File: config.mk
export PLATFORM = ihp-sg13g2
export DESIGN_NAME = fetch_queue_flat
export DESIGN_NICKNAME = d
export VERILOG_FILES = /design/src/rtl/fetch_queue_if.sv /design/src/rtl/fetch_queue.sv /design/src/flat_wrapper.sv
export SDC_FILE = /design/constraint.sdc
export NUM_CORES = 1
export LEC_CHECK = 0
export ABC_AREA = 1
export ABC_CLOCK_PERIOD_IN_PS = 1510
export BUFFER_PORTS_ARGS = -buffer_cell sg13g2_buf_1
export CORE_MARGIN = 35
export CORE_UTILIZATION = 40
export CTS_CLUSTER_DIAMETER = 150
export DETAILED_ROUTE_END_ITERATION = 8
export PLACE_DENSITY = 0.64
export SLEW_MARGIN = 20
export SYNTH_ARGS = -nofsm -noshare
export SYNTH_HDL_FRONTEND = slang
export SYNTH_SLANG_ARGS = --single-unit
File: constraint.sdc
create_clock -name Clk -period 1.51 [get_ports Clk]
set_clock_uncertainty 0.1 [all_clocks]
set_input_delay 0.151 -clock Clk [delete_from_list [all_inputs] [get_ports Clk]]
set_output_delay 0.151 -clock Clk [all_outputs]
set_load 0.01 [all_outputs]
File: src/rtl/fetch_queue_if.sv
// fetch_queue_if: IF-to-ID prefetch queue handshake bundle
interface fetch_queue_if #(
    parameter int DEPTH = 4,
    parameter int WIDTH = 32
);
    logic                       InValid;
    logic [WIDTH-1:0]           InInst;
    logic [WIDTH-1:0]           InPC;
    logic                       InReady;
    logic                       Stall;
    logic                       Flush;
    logic                       OutValid;
    logic [WIDTH-1:0]           OutInst;
    logic [WIDTH-1:0]           OutPC;
    logic [$clog2(DEPTH+1)-1:0] Count;

    modport master (
        output InValid, InInst, InPC, Stall, Flush,
        input  InReady, OutValid, OutInst, OutPC, Count
    );
    modport slave (
        input  InValid, InInst, InPC, Stall, Flush,
        output InReady, OutValid, OutInst, OutPC, Count
    );
endinterface

File: src/rtl/fetch_queue.sv
// fetch_queue: instruction prefetch FIFO, flushed on redirect, NOP when empty
module fetch_queue #(
    parameter int DEPTH = 4,
    parameter int WIDTH = 32
) (
    input logic         Clk,
    input logic         Reset,
    fetch_queue_if.slave q
);
    localparam int AW = $clog2(DEPTH);
    localparam int CW = $clog2(DEPTH+1);

    logic [WIDTH-1:0] inst_q [DEPTH];
    logic [WIDTH-1:0] pc_q [DEPTH];
    logic [AW-1:0]    wr_ptr_q, rd_ptr_q;
    logic [CW-1:0]    count_q, count_d;
    logic             push, pop;

    always_comb begin
        q.InReady  = count_q != CW'(DEPTH);
        q.OutValid = count_q != '0;
        q.OutInst  = q.OutValid ? inst_q[rd_ptr_q] : '0;
        q.OutPC    = q.OutValid ? pc_q[rd_ptr_q] : '0;
        q.Count    = count_q;
        push       = q.InValid & q.InReady & ~q.Flush;
        pop        = q.OutValid & ~q.Stall & ~q.Flush;
        count_d    = count_q + CW'(push) - CW'(pop);
    end

    always_ff @(posedge Clk) begin
        if (Reset || q.Flush) begin
            wr_ptr_q <= '0;
            rd_ptr_q <= '0;
            count_q  <= '0;
        end else begin
            wr_ptr_q <= push ? wr_ptr_q + AW'(1) : wr_ptr_q;
            rd_ptr_q <= pop ? rd_ptr_q + AW'(1) : rd_ptr_q;
            count_q  <= count_d;
        end
    end

    // storage is not cleared; outputs are gated by OutValid instead
    always_ff @(posedge Clk) begin
        if (push) begin
            inst_q[wr_ptr_q] <= q.InInst;
            pc_q[wr_ptr_q]   <= q.InPC;
        end
    end
endmodule

File: src/flat_wrapper.sv
// flat-port wrapper written by rule: the top's interface ports become plain ports
module fetch_queue_flat 
#(
    parameter int DEPTH = 4,
    parameter int WIDTH = 32
)
  (Clk, Reset, q_InValid, q_InInst, q_InPC, q_Stall, q_Flush, q_InReady, q_OutValid, q_OutInst, q_OutPC, q_Count);
  fetch_queue_if #(.DEPTH(DEPTH), .WIDTH(WIDTH)) q_i ();
  input logic Clk;
  input logic Reset;
  input wire logic [$bits(q_i.InValid)-1:0] q_InValid;
  input wire logic [$bits(q_i.InInst)-1:0] q_InInst;
  input wire logic [$bits(q_i.InPC)-1:0] q_InPC;
  input wire logic [$bits(q_i.Stall)-1:0] q_Stall;
  input wire logic [$bits(q_i.Flush)-1:0] q_Flush;
  output wire logic [$bits(q_i.InReady)-1:0] q_InReady;
  output wire logic [$bits(q_i.OutValid)-1:0] q_OutValid;
  output wire logic [$bits(q_i.OutInst)-1:0] q_OutInst;
  output wire logic [$bits(q_i.OutPC)-1:0] q_OutPC;
  output wire logic [$bits(q_i.Count)-1:0] q_Count;
  assign q_i.InValid = q_InValid;
  assign q_i.InInst = q_InInst;
  assign q_i.InPC = q_InPC;
  assign q_i.Stall = q_Stall;
  assign q_i.Flush = q_Flush;
  assign q_InReady = q_i.InReady;
  assign q_OutValid = q_i.OutValid;
  assign q_OutInst = q_i.OutInst;
  assign q_OutPC = q_i.OutPC;
  assign q_Count = q_i.Count;
  fetch_queue #(.DEPTH(DEPTH), .WIDTH(WIDTH)) u_core (.Clk(Clk), .Reset(Reset), .q(q_i));
endmodule
==> results.ini, run 1 <==
[synth]
synth_cell_types=22
synth_seq_cells=265
netlist.area_leader.share_pct=55.9
postSynthAreaPerCell_um2=16.0
synthesis.yosys.warnings=1
synth.area.top_cells=dfrbpq_1, o21ai_1, nand2_1, nand2b_1, a21oi_1
synth_area_um2=23200
yosysMostFrequentCell=o21ai_1
syn_inst=1450
synth_area_leader_cell=dfrbpq_1
synth_ff_type=dfrbpq_1
ys_seq_area_share_pct=55.9
netlist_top_cells_count=o21ai_1, dfrbpq_1, nand2_1, inv_1, nand2b_1

[power]
p_per_area_nw_per_um2=599
vdd_ir_drop_max_uv=21400
p_leak_nw=1850

[setup_path]
critPathCaptureType=output pin
cp_cell_sequence=inv_4 -> buf_16 -> buf_16 -> buf_4 -> a21oi_2 -> o21ai_1 -> a21oi_1 -> buf_2
cp_data_required_time_ns=1.26
startpoint_type=flip-flop
arrival_ns=1.18
crit_fanout=8
crit_top_cell=buf_16
cp_slowest_cell=dfrbpq_2
cp_slowest_stage_delay_ns=0.22
crit_type=reg2out

[timing]
fin_ws_ns=0.0750
max_clock_freq_mhz=697
setup_viol=0
tns_ns=0
post-route-period-util_pct=95.0
post-route-min-period_ns=1.43
slew_viol_final=0
hold_violations=0
tightest_slew_ns=0.180
fanout_violations=0
slew_headroom_pct=92.8
whs_ns=0.0286
rsz0062_at_grt=true

[route]
drtPass1Iterations=4
vias=10800
dr_wl_metal3_mm=21.8
ant_nets=0
via_per_inst=5.25
finalWirelength_mm=48.5
drc_errors=0
wl_per_cell_um=23.6
metal2Wirelength_mm=26.1
route.metal4.wl_um=610
drt_iter0_drc=362

[global_routing]
grt_overflow=0
grt_max_degree=9
grt_pass1_wl_mm=75.0
antenna_found_initial=0
grt_usage_pct=6.41
grt_pass1_vias=11300

[floorplan]
die_h_um=311
start_util_pct=40.6
die_w_um=311
num_rows=63
nWellTaps=0
core_um2=57300
die_area_um2=96700
io_pins=138

[placed_design]
port-buffer-count=137
hpwl_mm=36.8
dp.cells=1934
finalWeightedCongestion=0.528
place_ws_ns=0.0969

[final_layout]
final_cells=2054
antenna_cells=0
nNetsFinal=2117
final_util_pct=53.6
drive_gt1_share_pct=13.4
areaGrowthSynthToFinish_pct=32.3

[cts]
clock_sinks=265
clkTransAtPathRegs_ns=0.03
clock_latency_ns=0.30
clock-root-buffer=buf_8
cts.path.max_buffers=3
cts_tree=done
h-tree-depth=3
numCtsBuffers=43

[worst_hold_path]
min_path_type=in2reg

[run]
max_cap_violations=0

[status]
status=finished clean

## final timing paths
path | slack (ns) | cells past startpoint | end | from
setup reg to reg | 0.15 | 10 | u_core.pc_q[0][31] | u_core.q.Count[0]
hold / removal | 0.03 | 3 | u_core.inst_q[0][12] | q_InInst[12]
setup / recovery | 0.08 | 8 | q_OutInst[4] | flip-flop
hold reg to reg | 0.19 | 2 | u_core.inst_q[1][15] | u_core.inst_q[1][15]
## metrics by stage
stage | cell area, um2 | total power [mW]
after floorplan | 25100 | 11.5
after global placement | 26500 | 11.7
after detailed placement | 26500 | 11.8
after CTS | 29800 | 18.4
after global routing | 30700 | 18.9
final | 30700 | 18.4
## metal layers
layer	up-vias	track usage (%)	share of wire, %
Metal4	4	0	1.3
Metal2	4787	15.3	54
Metal3	105	10.8	45
Metal1	5878	-	-
Metal5	-	0	0.019
## flip-flops by register name, summed over array words and instances, names as in the netlist, named ones only
name             cells
u_core.inst_q      128
u_core.q.Count       3
u_core.rd_ptr_q      2
u_core.wr_ptr_q      2
u_core.pc_q        128
## repair_timing
action / 4_1_cts / 5_1_grt
pin swaps: 3 / 34
gates cloned: 0 / 0
endpoints found under the setup margin: 64 / 65
setup buffers: 2 / 8
hold buffers: 60 / 0
hold endpoints to repair: 223 / 0
gates resized for setup: 99 / 134
## final cells by class
cell class                 count  area (um2)
tie                          265        1920
clock inverter                 1        5.44
sequential                   265       13000
inverter                     141         787
timing repair buffer         396        4710
clock buffer                  50        2070
multi-input combinational    936        8230
fill                        3228       26600
## cell families after synthesis
logic type / after synthesis / synth area share, %
buf+inv: 248 / 9.50
compound gates: 451 / 17.6
xor+xnor: 2 / 0.125
flops: 265 / 55.9
other cells: 1 / 0.0313
simple gates: 483 / 16.8
## power by group
group / switching (mW) / internal [mW]
logic: 0.609 / 0.628
clock network: 2.17 / 4.37
registers: 0.214 / 10.4
## layout by cell type (no fill, tap or decap), drive strengths merged, types with 4 or more instances in the layout
master / netlist / layout
buf: 107 / 386
o21ai: 322 / 322
nand2: 266 / 266
tiehi: 1 / 265
dfrbpq: 265 / 265
inv: 141 / 142
nand2b: 129 / 129
a21oi: 129 / 129
nand3: 69 / 69
dlygate4sd3: 0 / 60
nor2: 8 / 8
nor3: 6 / 6
nor2b: 4 / 4
## critical path: cells and delay by family (launching register included)
family | cells | cell delay, ns
flip-flops | 1 | 0.22
buffers and inverters | 5 | 0.42
AO/OA/AOI/OAI | 3 | 0.24
Power figures use the tool's default switching activity.
==> run 2: changes to the inputs <==
Settings changed: BUFFER_PORTS_ARGS -buffer_cell sg13g2_buf_1 to -buffer_cell sg13g2_buf_2.
==> results.ini, run 2 (synthesis results as in run 1) <==
[floorplan]
num_rows=63
start_util_pct=40.6
die_w_um=311
io_pins=138
die_h_um=311
core_um2=57300
die_area_um2=96700
nWellTaps=0

[timing]
post-route-period-util_pct=96.2
max_clock_freq_mhz=688
setup_viol=0
tightest_slew_ns=0.218
slew_viol_final=0
whs_ns=0.0145
slew_headroom_pct=91.3
tns_ns=0
rsz0062_at_grt=true
fanout_violations=0
hold_violations=0
post-route-min-period_ns=1.45

[placed_design]
finalWeightedCongestion=0.524
hpwl_mm=37.1
port-buffer-count=137
placed_area_um2=26600

[worst_hold_path]
holdCritStartpoint=q_InInst[30]
min_path_type=in2reg
min_to=u_core.inst_q[0][30]
hold_depth=3

[setup_path]
crit_type=reg2out
r2r_slack_ns=0.12
crit_fanout=8
cp_slowest_stage_delay_ns=0.20
cp_data_required_time_ns=1.26
critPathCaptureType=output pin
r2r_cells=10
cp_cell_sequence=inv_4 -> buf_16 -> buf_8 -> buf_8 -> o21ai_1 -> a21oi_1 -> buf_2
startpoint_type=flip-flop
cp_slowest_cell=dfrbpq_2
r2r-end=u_core.pc_q[2][0]
crit_top_cell=buf_8
arrival_ns=1.20
reg2reg_from=u_core.q.Count[1]

[final_layout]
antenna_cells=0
final_cell_mix=o21ai_1, tiehi, nand2_1, dfrbpq_1, buf_2
areaGrowthSynthToFinish_pct=32.1
nNetsFinal=2120
fin_area_um2=30700
layout_commonest_cell=o21ai_1
drive_gt1_share_pct=16.9

[global_routing]
grt_pass1_wl_mm=74.0
grt_usage_pct=6.32
grt_pass1_vias=11200
grt_max_degree=9
grt_overflow=0
antenna_found_initial=0

[power]
p_leak_nw=1860
p_per_area_nw_per_um2=599
vdd_ir_drop_max_uv=12300
fin_total_pwr_mw=18.4

[cts]
clock_sinks=265
h-tree-depth=3
clkTransAtPathRegs_ns=0.03
cts.path.max_buffers=3
clock_latency_ns=0.30
numCtsBuffers=43
clock-root-buffer=buf_8
cts_tree=done

[route]
drc_errors=0
via_per_inst=5.25
drt_iter0_drc=374
finalWirelength_mm=48.3
drtPass1Iterations=5
wl_per_cell_um=23.5
vias=10800
ant_nets=0

[status]
status=finished clean

[run]
max_cap_violations=0

## run 2: cell count changes in the layout (fill, tap and decap cells not counted), moves of 3 or more
cell | before | now
buf_8 | 45 | 37
buf_2 | 95 | 177
buf_1 | 161 | 93
a21oi_2 | 36 | 40
a21oi_1 | 93 | 89
buf_4 | 37 | 34
## run 2: cell type report
type	instances	area, um2
Sequential cell	265	13000
Clock inverter	1	5.44
Fill cell	3185	26600
Multi-Input combinational cell	936	8250
Timing Repair Buffer	399	4670
Clock buffer	50	2070
Tie cell	265	1920
Inverter	141	778
## run 2: timing repair
item                                    in CTS  in global routing
hold buffers                                62                  0
hold endpoints to repair                   228                  0
endpoints found under the setup margin      64                148
setup buffers                                6                  7
pin swaps                                    8                 35
gates resized for setup                     56                121
## run 2: worst max-delay path by stage
stage | start | endpoint | slack (ns) | cells past startpoint
floorplan | u_core.q.Count[1] | u_core.inst_q[0][0] | 0.37 | 10
global placement | flip-flop | q_OutPC[19] | 0.11 | 8
detailed placement | flip-flop | q_OutPC[15] | 0.09 | 8
CTS | u_core.q.Count[1] | q_OutPC[22] | 0.0002 | 7
global route | flip-flop | q_OutPC[30] | -0.04 | 8
finish | flip-flop | q_OutPC[30] | 0.06 | 7
## run 2: worst max-delay path: cells and delay by family (launching register included)
family / cells / cell delay [ns]
compound gates: 2 / 0.31
flops: 1 / 0.20
buf+inv: 5 / 0.38
## run 2: metrics by stage
step | utilization (%) | worst slack (ns) | cells
2_1_floorplan | - | 0.371 | 1714
3_3_place_gp | 46.4 | 0.115 | 1931
3_5_place_dp | 46.4 | 0.0907 | 1931
4_1_cts | 52.2 | 0.000152 | 2050
5_1_grt | 53.6 | -0.0438 | 2057
6_report | 53.6 | 0.0575 | 2057
## run 2: where the power goes
part	switching, mW	internal (mW)
Combinational	0.611	0.634
Sequential	0.214	10.4
Clock	2.15	4.37
## run 2: metal layers
layer / vias to the layer above / wire (um) / GRT usage [%]
Metal2: 4793 / 26800 / 15.5
Metal4: 0 / 528 / 0
Metal3: 117 / 21000 / 10.3
Metal5: - / 0 / 0
Metal1: 5881 / - / -
==> run 3: changes to the inputs <==
Settings changed: BUFFER_PORTS_ARGS -buffer_cell sg13g2_buf_2 to default, DONT_BUFFER_PORTS from default to 1, PLACE_DENSITY 0.64 to 0.61.
==> results.ini, run 3 (synthesis results as in run 1) <==
[route]
via_per_inst=5.34
drt_iter0_drc=402
finalWirelength_mm=47.0
drtPass1Iterations=4
wl_per_cell_um=24.2
vias=10400
drc_errors=0
ant_nets=0

[timing]
tightest_slew_ns=0.203
setup_viol=0
slew_viol_final=0
rsz0062_at_grt=true
fanout_violations=0
post-route-min-period_ns=1.41
fin_ws_ns=0.101
slew_headroom_pct=91.9
whs_ns=0.0267
hold_violations=0
max_clock_freq_mhz=710
post-route-period-util_pct=93.3

[setup_path]
r2r-end=u_core.pc_q[1][10]
crit_type=reg2out
crit_top_cell=buf_8
critical_path_buf_inv_count=5
crit_family=buffers and inverters
arrival_ns=1.16
r2r_slack_ns=0.14
cp_data_required_time_ns=1.26
cp_cell_sequence=inv_4 -> buf_8 -> buf_8 -> buf_8 -> buf_8 -> nand2b_1 -> nand3_1 -> a21oi_2
r2r_cells=9
cp_slowest_cell=dfrbpq_2
critPathCaptureType=output pin
startpoint_type=flip-flop
reg2reg_from=u_core.q.Count[0]
cp_slowest_stage_delay_ns=0.22
crit_fanout=8

[cts]
clock_latency_ns=0.30
clkTransAtPathRegs_ns=0.03
cts_tree=done
numCtsBuffers=43
cts.path.max_buffers=3
h-tree-depth=3
clock_sinks=265
clock-root-buffer=buf_8

[power]
pwr-share-clk_pct=35.6
swShare_pct=16.3
p_per_area_nw_per_um2=620
p_int_mw=15.4
switching_power_mw=2.99
vdd_ir_drop_max_uv=18800
power.share.combinational_pct=6.5
p_leak_nw=1920
seq_power_share_pct=57.9

[placed_design]
hpwl_mm=36.1
finalWeightedCongestion=0.515
port-buffer-count=0
place_ws_ns=0.0973

[final_layout]
final_cell_mix=o21ai_1, tiehi, nand2_1, dfrbpq_1, inv_1
antenna_cells=0
drive_gt1_share_pct=11.9
areaGrowthSynthToFinish_pct=27.5
nNetsFinal=2003
layout_commonest_cell=o21ai_1

[global_routing]
grt_overflow=0
grt_pass1_vias=10700
grt_pass1_wl_mm=71.9
grt_max_degree=9
grt_usage_pct=6.19
antenna_found_initial=0

[floorplan]
die_area_um2=96700
num_rows=63
core_um2=57300
nWellTaps=0
die_h_um=311
die_w_um=311
start_util_pct=40.6
io_pins=138

[worst_hold_path]
min_path_type=in2reg
holdCritStartpoint=q_Stall
min_to=u_core.rd_ptr_q[0]
hold_depth=5

[status]
status=finished clean

[run]
max_cap_violations=0

[run 3: cell count changes in the layout (fill, tap and decap cells not counted), sizes merged]
cell         before  now
buf             387  265
dlygate4sd3      62   67
[run 3: repair_timing]
item / in CTS / in global routing
endpoints found under the hold margin: 264 / 0
setup endpoints to repair: 63 / 69
pin swaps: 3 / 28
hold buffers: 67 / 0
setup buffers: 0 / 9
gates resized for setup: 84 / 69
[run 3: stage by stage]
stage | total power [mW] | cell area, um2 | util (%) | cells | TNS [ns]
finish | 18.4 | 29600 | 51.7 | 1940 | 0
global route | 18.9 | 29600 | 51.7 | 1940 | -0.139
CTS | 18.4 | 29200 | 51.0 | 1932 | 0
detailed placement | 11.7 | 25600 | 44.8 | 1814 | 0
global placement | 11.7 | 25600 | 44.8 | 1814 | 0
floorplan | 11.5 | 25100 | - | 1714 | 0
[run 3: power by group through the flow]
stage          logic (mW)  registers, mW  clock network (mW)
2_1_floorplan       0.837           10.6                   0
3_3_place_gp        0.991           10.7                   0
3_5_place_dp         1.02           10.7                   0
4_1_cts              1.17           10.6                6.62
5_1_grt              1.35           10.7                6.86
6_report             1.20           10.6                6.53
[run 3: area by class of cell]
cell class | count | area, um2
Multi-Input combinational cell | 936 | 8360
Sequential cell | 265 | 13000
Clock buffer | 50 | 2070
Timing Repair Buffer | 282 | 3480
Tie cell | 265 | 1920
Clock inverter | 1 | 5.44
Fill cell | 3222 | 27700
Inverter | 141 | 778
[run 3: worst max path at each step]
stage	slack (ns)	to	depth (start not counted)
floorplan	0.37	u_core.inst_q[0][0]	10
detailed placement	0.1	u_core.inst_q[2][2]	8
finish	0.10	q_OutInst[4]	8
CTS	0.0003	q_OutPC[31]	7
global placement	0.16	u_core.inst_q[2][2]	8
global route	-0.04	q_OutPC[28]	7
[run 3: per-layer routing]
metal | up-vias | GRT usage, % | routed length [um]
Metal1 | 5636 | - | -
Metal2 | 4620 | 15.0 | 25500
Metal3 | 110 | 10.3 | 20800
Metal4 | 0 | 0 | 682
Metal5 | - | 0 | 0
[run 3: worst min-delay path, delay by kind of cell]
family | cells | cell delay, ns
buf+inv | 1 | 0.04
simple gates | 4 | 0.21
